`src/rtl/oob_host_ctrl.sv`:
```
// Host-side SATA OOB initialization controller: COMINIT/COMWAKE handshake,
// D10.2 -> ALIGN -> SYNC bring-up, with timeouts back to IDLE.
module oob_host_ctrl #(
  parameter int NOCOMWAKE_CYCLES = 38,
  parameter int COMINIT_TIMEOUT  = 131070,
  parameter int COMWAKE_TIMEOUT  = 131070,
  parameter int ALIGN_TIMEOUT    = 131070
) (
  input  logic        clk,
  input  logic        rst_n,
  input  logic        gtx_ready,
  input  logic        oob_start,
  input  logic        rxcominitdet_in,
  input  logic        rxcomwakedet_in,
  input  logic        rxelecidle_in,
  input  logic [31:0] rxdata_in,
  input  logic [3:0]  rxcharisk_in,
  output logic        txcominit,
  output logic        txcomwake,
  output logic        txelecidle,
  output logic [31:0] txdata_out,
  output logic [3:0]  txcharisk_out,
  output logic        link_up,
  output logic        oob_busy,
  output logic        oob_silence,
  output logic        oob_error
);

  localparam logic [31:0] ALIGN_D = 32'h7B4A4ABC;
  localparam logic [31:0] SYNC_D  = 32'hB5B5957C;
  localparam logic [31:0] D102_D  = 32'h4A4A4A4A;

  localparam int NCW_W = (NOCOMWAKE_CYCLES < 2) ? 1 : $clog2(NOCOMWAKE_CYCLES);
  localparam logic [NCW_W-1:0] NCW_LAST = NCW_W'(NOCOMWAKE_CYCLES - 1);

  localparam logic [17:0] T_CI = 18'(COMINIT_TIMEOUT);
  localparam logic [17:0] T_CW = 18'(COMWAKE_TIMEOUT);
  localparam logic [17:0] T_AL = 18'(ALIGN_TIMEOUT);

  typedef enum logic [3:0] {
    S_IDLE,
    S_SEND_COMINIT,
    S_WAIT_COMINIT,
    S_SEND_COMWAKE,
    S_WAIT_COMWAKE,
    S_WAIT_NOCOMWAKE,
    S_WAIT_ALIGN,
    S_SEND_ALIGN,
    S_READY,
    S_ERROR
  } state_t;

  state_t state, state_nx;

  logic             rx_cominit, rx_comwake, rx_eidle;
  logic [31:0]      rx_data;
  logic [3:0]       rx_k;
  logic [17:0]      timer, timer_nx;
  logic [NCW_W-1:0] ncw_cnt, ncw_nx;
  logic [1:0]       sync_cnt, sync_nx;
  logic             silence_nx;
  logic             rx_is_align, rx_is_prim;

  always_ff @(posedge clk or negedge rst_n) begin
    if (!rst_n) begin
      rx_cominit <= 1'b0;
      rx_comwake <= 1'b0;
      rx_eidle   <= 1'b0;
      rx_data    <= '0;
      rx_k       <= '0;
    end else begin
      rx_cominit <= rxcominitdet_in;
      rx_comwake <= rxcomwakedet_in;
      rx_eidle   <= rxelecidle_in;
      rx_data    <= rxdata_in;
      rx_k       <= rxcharisk_in;
    end
  end

  assign rx_is_align = (rx_k == 4'h1) && (rx_data == ALIGN_D);
  assign rx_is_prim  = (rx_k == 4'h1) && !rx_is_align;

  always_comb begin
    state_nx   = state;
    silence_nx = 1'b0;
    ncw_nx     = ncw_cnt;
    sync_nx    = sync_cnt;
    unique case (state)
      S_IDLE: begin
        if (rx_cominit)     state_nx = S_SEND_COMWAKE;
        else if (oob_start) state_nx = S_SEND_COMINIT;
      end
      S_SEND_COMINIT: state_nx = S_WAIT_COMINIT;
      S_WAIT_COMINIT: begin
        if (rx_cominit) state_nx = S_SEND_COMWAKE;
        else if (timer == T_CI) begin
          state_nx   = S_IDLE;
          silence_nx = 1'b1;
        end
      end
      S_SEND_COMWAKE: state_nx = S_WAIT_COMWAKE;
      S_WAIT_COMWAKE: begin
        if (rx_comwake)        state_nx = S_WAIT_NOCOMWAKE;
        else if (timer == T_CW) state_nx = S_ERROR;
      end
      S_WAIT_NOCOMWAKE: begin
        if (rx_comwake)              ncw_nx   = '0;
        else if (ncw_cnt == NCW_LAST) state_nx = S_WAIT_ALIGN;
        else                          ncw_nx   = ncw_cnt + 1'b1;
      end
      S_WAIT_ALIGN: begin
        if (rx_is_align)        state_nx = S_SEND_ALIGN;
        else if (timer == T_AL) state_nx = S_ERROR;
      end
      S_SEND_ALIGN: begin
        // Third back-to-back non-ALIGN primitive completes the handshake.
        if (rx_is_align) sync_nx = '0;
        else if (rx_is_prim) begin
          if (sync_cnt == 2'd2) state_nx = S_READY;
          else                  sync_nx  = sync_cnt + 2'd1;
        end
      end
      S_READY: begin
        if (rx_eidle || rx_cominit) state_nx = S_IDLE;
      end
      S_ERROR: state_nx = S_IDLE;
      default: state_nx = S_IDLE;
    endcase

    if (state_nx != state) begin
      ncw_nx  = '0;
      sync_nx = '0;
    end

    if (!gtx_ready) begin
      state_nx   = S_IDLE;
      silence_nx = 1'b0;
      ncw_nx     = '0;
      sync_nx    = '0;
    end

    timer_nx = timer;
    if (state_nx != state) timer_nx = '0;
    else if (state == S_WAIT_COMINIT || state == S_WAIT_COMWAKE || state == S_WAIT_ALIGN)
      timer_nx = timer + 18'd1;
  end

  always_ff @(posedge clk or negedge rst_n) begin
    if (!rst_n) begin
      state    <= S_IDLE;
      timer    <= '0;
      ncw_cnt  <= '0;
      sync_cnt <= '0;
    end else begin
      state    <= state_nx;
      timer    <= timer_nx;
      ncw_cnt  <= ncw_nx;
      sync_cnt <= sync_nx;
    end
  end

  // Outputs are registered decodes of the next state, aligned with the state register.
  always_ff @(posedge clk or negedge rst_n) begin
    if (!rst_n) begin
      txcominit     <= 1'b0;
      txcomwake     <= 1'b0;
      txelecidle    <= 1'b1;
      txdata_out    <= '0;
      txcharisk_out <= '0;
      link_up       <= 1'b0;
      oob_busy      <= 1'b0;
      oob_silence   <= 1'b0;
      oob_error     <= 1'b0;
    end else begin
      txcominit   <= (state_nx == S_SEND_COMINIT);
      txcomwake   <= (state_nx == S_SEND_COMWAKE);
      txelecidle  <= !(state_nx == S_WAIT_ALIGN || state_nx == S_SEND_ALIGN ||
                       state_nx == S_READY);
      link_up     <= (state_nx == S_READY);
      oob_busy    <= (state_nx != S_IDLE);
      oob_silence <= silence_nx;
      oob_error   <= (state_nx == S_ERROR);
      unique case (state_nx)
        S_WAIT_ALIGN: begin
          txdata_out    <= D102_D;
          txcharisk_out <= 4'h0;
        end
        S_SEND_ALIGN: begin
          txdata_out    <= ALIGN_D;
          txcharisk_out <= 4'h1;
        end
        S_READY: begin
          txdata_out    <= SYNC_D;
          txcharisk_out <= 4'h1;
        end
        default: begin
          txdata_out    <= '0;
          txcharisk_out <= '0;
        end
      endcase
    end
  end

endmodule

```
`config.mk`:
```
export PLATFORM = ihp-sg13g2
export DESIGN_NAME = oob_host_ctrl
export DESIGN_NICKNAME = d
export VERILOG_FILES = /design/src/rtl/oob_host_ctrl.sv
export SDC_FILE = /design/constraint.sdc
export NUM_CORES = 1
export LEC_CHECK = 0
export ABC_AREA = 1
export BUFFER_PORTS_ARGS = -buffer_cell sg13g2_buf_2
export CORE_ASPECT_RATIO = 0.6
export CORE_UTILIZATION = 59
export CTS_CLUSTER_DIAMETER = 200
export DETAILED_ROUTE_END_ITERATION = 6
export PLACE_DENSITY = 0.95
export SLEW_MARGIN = 40
export SYNTH_ARGS = -nofsm -noshare
export SYNTH_HDL_FRONTEND = slang
export SYNTH_SLANG_ARGS = --single-unit
```
`constraint.sdc`:
```
create_clock -name clk -period 4.91 [get_ports clk]
set_clock_uncertainty 0.2 [all_clocks]
set_input_delay 0.491 -clock clk [delete_from_list [all_inputs] [get_ports clk]]
set_output_delay 0.491 -clock clk [all_outputs]
set_load 0.1 [all_outputs]
```
==> impl_metrics.tcl, run 1 <==
set metrics [dict create \
    status "complete, but fails checks" \
    violations "fanout limit" \
    numClockSinks 82 \
    num-fill-cells 430 \
    io_buffers 80 \
    die_w_um 173 \
    worst_slack_ns 2.54 \
    syn-cell-area_um2 6740 \
    rsz0062_at_grt "false" \
    start_util_pct 61.7 \
    setup_viol 0 \
    rows 21 \
    critPathKind "reg2reg" \
    p_switching_uw 317 \
    cp.arrival_ns 2.35 \
    fmax_mhz 421 \
    dpl.hpwl_um 9690 \
    synth-seq-area-share_pct 59.6 \
    routed_wl_um 14500 \
    design.core.area_um2 10900 \
    worst_ir_drop_vdd_mv 2.34 \
    numCtsBuffers 17 \
    seq_area_um2 4020 \
    nets 554 \
    ctsResizeCount 0 \
    p_leak_nw 228 \
    setup_tns_ns 0 \
    cts.htree.levels 4 \
    post-route-min-period_ns 2.37 \
    wl_metal3_um 5640 \
    antenna_found_initial 0 \
    drt_pass1_iterations 4 \
    routabilityCongestion 0.582 \
    drc 0 \
    pwr-share-comb_pct 10.9 \
    grt_pass1_wl_um 19500 \
    yosys_warnings 1 \
    powerDensity_nw_per_um2 184 \
    grt_pass1_vias 2921 \
    worst_setup_path_start_kind "flop" \
    wl_metal2_um 8020 \
    drv_cap 0 \
    reg2reg_depth 14 \
    via_count 3048 \
    grt_max_degree 17 \
    synthDistinctLibCells 27 \
    tightest_slew_ns 0.414 \
    synthCells 388 \
    hold_violations 0 \
    drv_slew 0 \
    multi_input_area_um2 2180 \
    holdBufCountCts 0 \
    clock_path_buffers 2 \
    num_io_pins 86 \
    hold_path.class "in2reg" \
    synth-seq-cells 82 \
    area_growth_pct 24.2 \
    die_y_um 118 \
    clkPwrFrac_pct 28.8 \
    diodes 0 \
    cp-end-kind "flop" \
    initialDrtViolationCount 197 \
    drv_fanout 1 \
    ant_nets 0 \
    clkTransAtPathRegs_ns 0.04 \
    max-slew-margin-rel_pct 83.5 \
    synth.area.mux_share_pct 0 \
    avgSynthCellArea_um2 17.4 \
    grt_overflow 0 \
    critPathRequiredTime_ns 4.89 \
    root_buffer "buf_4" \
    synth_compound_area_share_pct 3.07 \
    p_int_mw 1.23 \
    swShare_pct 20.5 \
    synth_comb_area_leader "simple AND/OR/NAND/NOR gates" \
    fin_crit_sh_pct 48.3 \
    die_area_um2 20400 \
    viasPerCell 5.83 \
    place_ws_ns 2.73 \
    critical_path.max_fanout 8 \
    wl_metal4_um 789 \
    cts_tree "built" \
    insertion_delay_ns 0.34 \
    taps 0 \
    yosys.area_share.simple_pct 24.8 \
    synth_xor_area_share_pct 4.52 \
    grt_usage_pct 8.53 \
    wl_per_cell_um 27.6 \
    seq_power_share_pct 60.3 \
    cts_setup_buffers 0 \
    hold_depth 1 \
    drive_gt1_share_pct 28.1 \
]
## cell usage in the layout, fill, tap and decap left out
cell,netlist,layout
nor2b_1,7,7
o21ai_1,6,6
and3_1,4,4
a21oi_2,2,2
inv_2,5,5
buf_8,2,16
xor2_1,3,3
a22oi_1,1,1
inv_1,39,53
a21oi_1,11,11
xnor2_1,18,18
a21o_1,1,1
nor2_2,10,10
nand2_2,19,19
or2_1,2,2
nand3_1,17,17
nor3_1,19,19
tielo,1,5
buf_2,0,80
nor2_1,35,35
nand2_1,53,53
nand2b_1,5,5
dfrbpq_1,82,82
dlygate4sd3_1,0,33
nor3_2,11,11
buf_4,0,1
buf_1,30,19
inv_4,2,2
nor4_1,2,2
nor2b_2,1,1
## kinds of logic after synthesis
family | Yosys count
AO/OA/AOI/OAI | 21
flip-flops | 82
buffers and inverters | 78
AND/OR/NAND/NOR | 185
XOR/XNOR | 21
other | 1
## flip-flops by register name, summed over array words and instances, names as in the netlist
| signal | cells |
|---|---|
| timer | 18 |
| txdata_out | 5 |
| txcharisk_out | 1 |
| oob_silence | 1 |
| rx_eidle | 1 |
| txcomwake | 1 |
| rx_k | 4 |
| rx_comwake | 1 |
| oob_busy | 1 |
| rx_cominit | 1 |
| oob_error | 1 |
| txelecidle | 1 |
| ncw_cnt | 6 |
| sync_cnt | 2 |
| rx_data | 32 |
| link_up | 1 |
| state | 4 |
| txcominit | 1 |
## stage by stage
| step | std cells | hold WS (ns) | cell area [µm²] | power, mW | utilization [%] |
|---|---|---|---|---|---|
| after detailed placement | 459 | 0.0853 | 7370 | 1.08 | 67.4 |
| after floorplan | 392 | 0.0694 | 6770 | 1.04 | - |
| final | 523 | 0.0427 | 8380 | 1.54 | 76.6 |
| after global placement | 459 | 0.0854 | 7370 | 1.08 | 67.4 |
| after CTS | 490 | 0.0130 | 7840 | 1.52 | 71.7 |
| after global routing | 523 | 0.00133 | 8380 | 1.59 | 76.6 |
## cells in the mapped netlist
cell type | number | area share, %
nor2b_2 | 1 | 0.19
nor2_2 | 10 | 1.6
nand3_1 | 17 | 2.3
xnor2_1 | 18 | 3.9
inv_1 | 39 | 3.1
buf_1 | 30 | 3.2
inv_4 | 2 | 0.32
a22oi_1 | 1 | 0.16
a21oi_2 | 2 | 0.43
nor4_1 | 2 | 0.32
a21o_1 | 1 | 0.19
xor2_1 | 3 | 0.65
and3_1 | 4 | 0.75
nand2_2 | 19 | 3.1
nor3_1 | 19 | 2.6
nor2b_1 | 7 | 0.94
tielo | 1 | 0.11
buf_8 | 2 | 0.70
nand2b_1 | 5 | 0.67
inv_2 | 5 | 0.54
a21oi_1 | 11 | 1.5
o21ai_1 | 6 | 0.81
dfrbpq_1 | 82 | 60
nand2_1 | 53 | 5.7
nor2_1 | 35 | 3.8
or2_1 | 2 | 0.27
nor3_2 | 11 | 2.7
## power groups by stage
stage               sequential, mW  combinational [mW]  clock (mW)
finish                       0.931               0.168       0.445
global route                 0.932               0.177       0.482
CTS                          0.930               0.148       0.440
detailed placement           0.939               0.146           0
global placement             0.937               0.140           0
floorplan                    0.954              0.0892           0
## critical path: stages (launching register included)
cell and delay, ns:
dfrbpq_1 0.21, nand2_1 0.07, nor2_1 0.08, nand2_1 0.09, nor2_2 0.08, nand3_1 0.26, nand2_2 0.13, a21oi_2 0.10
nand2_2 0.06, nand2_1 0.10, xnor2_1 0.11, nand2_2 0.10, buf_1 0.21, buf_1 0.22, nor3_1 0.19
## cell type report
type / instances / area share (%)
Inverter: 46 / 3.23
Multi-Input combinational cell: 227 / 26.1
Timing Repair Buffer: 132 / 16.7
Tie cell: 5 / 0.433
Clock inverter: 14 / 0.909
Clock buffer: 17 / 4.68
Sequential cell: 82 / 47.9
## path summary, 6_finish.rpt
path                                    start           to  slack, ns
worst min register to register     ncw_cnt[5]   ncw_cnt[5]       0.11
worst min-delay path            rxdata_in[22]  rx_data[22]       0.04
min in group asynchronous               rst_n  rx_data[26]       0.15
max in group asynchronous               rst_n   ncw_cnt[4]       3.34
worst max-delay path               rx_data[7]     timer[6]       2.54
worst max register to register     rx_data[7]     timer[6]       2.54
## metal layers
layer / vias to the layer above / global-route usage (%) / share of wire (%)
Metal5: - / 0 / 0.083
Metal4: 2 / 0.136 / 5.5
Metal3: 123 / 13.4 / 39
Metal2: 1410 / 21.7 / 55
Metal1: 1513 / - / -
No activity file was read; power rests on OpenSTA's default activity.
==> run 2: changes to the inputs <==
--- a/config.mk
+++ b/config.mk
@@ -8,10 +8,10 @@
 export ABC_AREA = 1
 export BUFFER_PORTS_ARGS = -buffer_cell sg13g2_buf_2
 export CORE_ASPECT_RATIO = 0.6
-export CORE_UTILIZATION = 59
+export CORE_UTILIZATION = 54
 export CTS_CLUSTER_DIAMETER = 200
 export DETAILED_ROUTE_END_ITERATION = 6
-export PLACE_DENSITY = 0.95
+export PLACE_DENSITY = 0.88
 export SLEW_MARGIN = 40
 export SYNTH_ARGS = -nofsm -noshare
 export SYNTH_HDL_FRONTEND = slang
==> constraint.sdc (replaced) <==
create_clock -name clk -period 2.3 [get_ports clk]
set_clock_uncertainty 0.2 [all_clocks]
set_input_delay 0.23 -clock clk [delete_from_list [all_inputs] [get_ports clk]]
set_output_delay 0.23 -clock clk [all_outputs]
set_load 0.1 [all_outputs]
==> impl_metrics.tcl, run 2 (same netlist as run 1, synthesis figures left out) <==
set metrics [dict create \
    holdBufCountCts 41 \
    initialDrtViolationCount 191 \
    cts.htree.levels 4 \
    io_buffers 80 \
    status "complete, but fails checks" \
    reg2reg_depth 14 \
    grt_max_degree 17 \
    drv_fanout 1 \
    insertion_delay_ns 0.31 \
    die_w_um 179 \
    diodes 0 \
    numCtsBuffers 17 \
    start_util_pct 56.3 \
    setup_viol 0 \
    largest_reg_flops 32 \
    largest_registers "rx_data (32), timer (18), ncw_cnt (6)" \
    worst_ir_drop_vdd_mv 16.8 \
    grt_usage_pct 8.23 \
    ctsResizeCount 0 \
    fmax_mhz 480 \
    clock_path_buffers 2 \
    rows 22 \
    tightest_slew_ns 0.383 \
    routed_wl_um 12600 \
    fin_crit_sh_pct 90.6 \
    max-slew-margin-rel_pct 84.7 \
    top_register "rx_data" \
    root_buffer "buf_8" \
    wl_metal3_um 5960 \
    grt_pass1_vias 3023 \
    final_common_cell "dfrbpq_1" \
    crit_end "timer[0]" \
    place_ws_ns 0.233 \
    num-fill-cells 467 \
    cp-startpoint "rx_data[1]" \
    routabilityCongestion 0.527 \
    design.core.area_um2 12000 \
    final_cell_area_um2 8880 \
    grt_pass1_wl_um 19600 \
    wl_per_cell_um 23.6 \
    worst_slack_ns 0.216 \
    die_y_um 122 \
    critical_path.max_fanout 8 \
    numClockSinks 82 \
    wl_metal4_um 99 \
    cts_tree "built" \
    cp-end-kind "flop" \
    viasPerCell 5.29 \
    drt_pass1_iterations 4 \
    cts_setup_buffers 0 \
    wl_metal2_um 6530 \
    nets 564 \
    hold_violations 0 \
    die_area_um2 21800 \
    dpl.hpwl_um 9030 \
    timing.rr.start "rx_data[1]" \
    power.total_mw 3.88 \
    critPathRequiredTime_ns 2.26 \
    cp.arrival_ns 2.04 \
    post-route-min-period_ns 2.08 \
    antenna_found_initial 0 \
    setup_tns_ns 0 \
    drv_cap 0 \
    drive_gt1_share_pct 27.8 \
    area_growth_pct 31.7 \
    drc 0 \
    r2r-end "timer[0]" \
    violations "fanout limit" \
    via_count 2821 \
    num_io_pins 86 \
    ant_nets 0 \
    worst_setup_path_start_kind "flop" \
    drv_slew 0 \
    taps 0 \
    clkTransAtPathRegs_ns 0.03 \
    critPathKind "reg2reg" \
    powerDensity_nw_per_um2 437 \
    p_leak_nw 276 \
    hold_path.class "reg2reg" \
    reg2reg_slack_ns 0.22 \
    dpl-instance-area_um2 7390 \
    grt_overflow 0 \
    final_cell_mix "dfrbpq_1, buf_2, nand2_1, inv_1, dlygate4sd3_1" \
    rsz0062_at_grt "false" \
]
[run 2: changes by cell type in the layout (fill, tap and decap cells not counted), sizes merged]
cell         change
buf              +2
dlygate4sd3      +8
[run 2: how the worst min path moves through the flow]
stage               startpoint          to  depth (start not counted)
6_report            ncw_cnt[5]  ncw_cnt[5]                          2
5_1_grt             ncw_cnt[5]  ncw_cnt[5]                          2
4_1_cts             ncw_cnt[5]  ncw_cnt[5]                          2
3_5_place_dp        ncw_cnt[5]  ncw_cnt[5]                          2
3_3_place_gp        ncw_cnt[5]  ncw_cnt[5]                          2
2_1_floorplan  rxcominitdet_in  rx_cominit                          0
[run 2: layout make-up]
class / count / area (µm²) / area share [%]
Clock buffer: 17 / 749 / 8.44
Clock inverter: 14 / 76.2 / 0.858
Inverter: 46 / 270 / 3.04
Multi-Input combinational cell: 227 / 2180 / 24.6
Sequential cell: 82 / 4020 / 45.2
Tie cell: 5 / 36.3 / 0.408
Timing Repair Buffer: 142 / 1550 / 17.4
[run 2: worst max-delay path, cell delays in order, from the launching register on]
cell,delay (ns)
dfrbpq_1,0.17
inv_1,0.04
nand2_1,0.05
nor2_1,0.07
nand2_1,0.08
nor2_2,0.09
nand3_1,0.26
nand2_2,0.11
a21oi_2,0.09
nand2_2,0.10
nand2_2,0.09
xnor2_1,0.10
nand2_2,0.15
buf_1,0.20
nor3_1,0.12
[run 2: through the flow]
step	utilization (%)	hold slack [ns]	cells
3_5_place_dp	61.7	0.0932	461
4_1_cts	74.2	0.101	533
6_report	74.2	0.100	533
2_1_floorplan	-	0.0622	392
5_1_grt	74.2	0.114	533
3_3_place_gp	61.7	0.0816	461
[run 2: power by group]
group,switching [mW],internal [mW]
sequential,0.0174,1.97
clock,0.480,1.06
combinational,0.238,0.115
total,0.735,3.14
[run 2: per-layer routing]
metal | GRT usage [%] | vias to the layer above | part of all wire, %
Metal1 | - | 1525 | -
Metal2 | 19.9 | 1265 | 52
Metal4 | 0 | 0 | 0.79
Metal5 | 0 | - | 0
Metal3 | 13.7 | 31 | 47
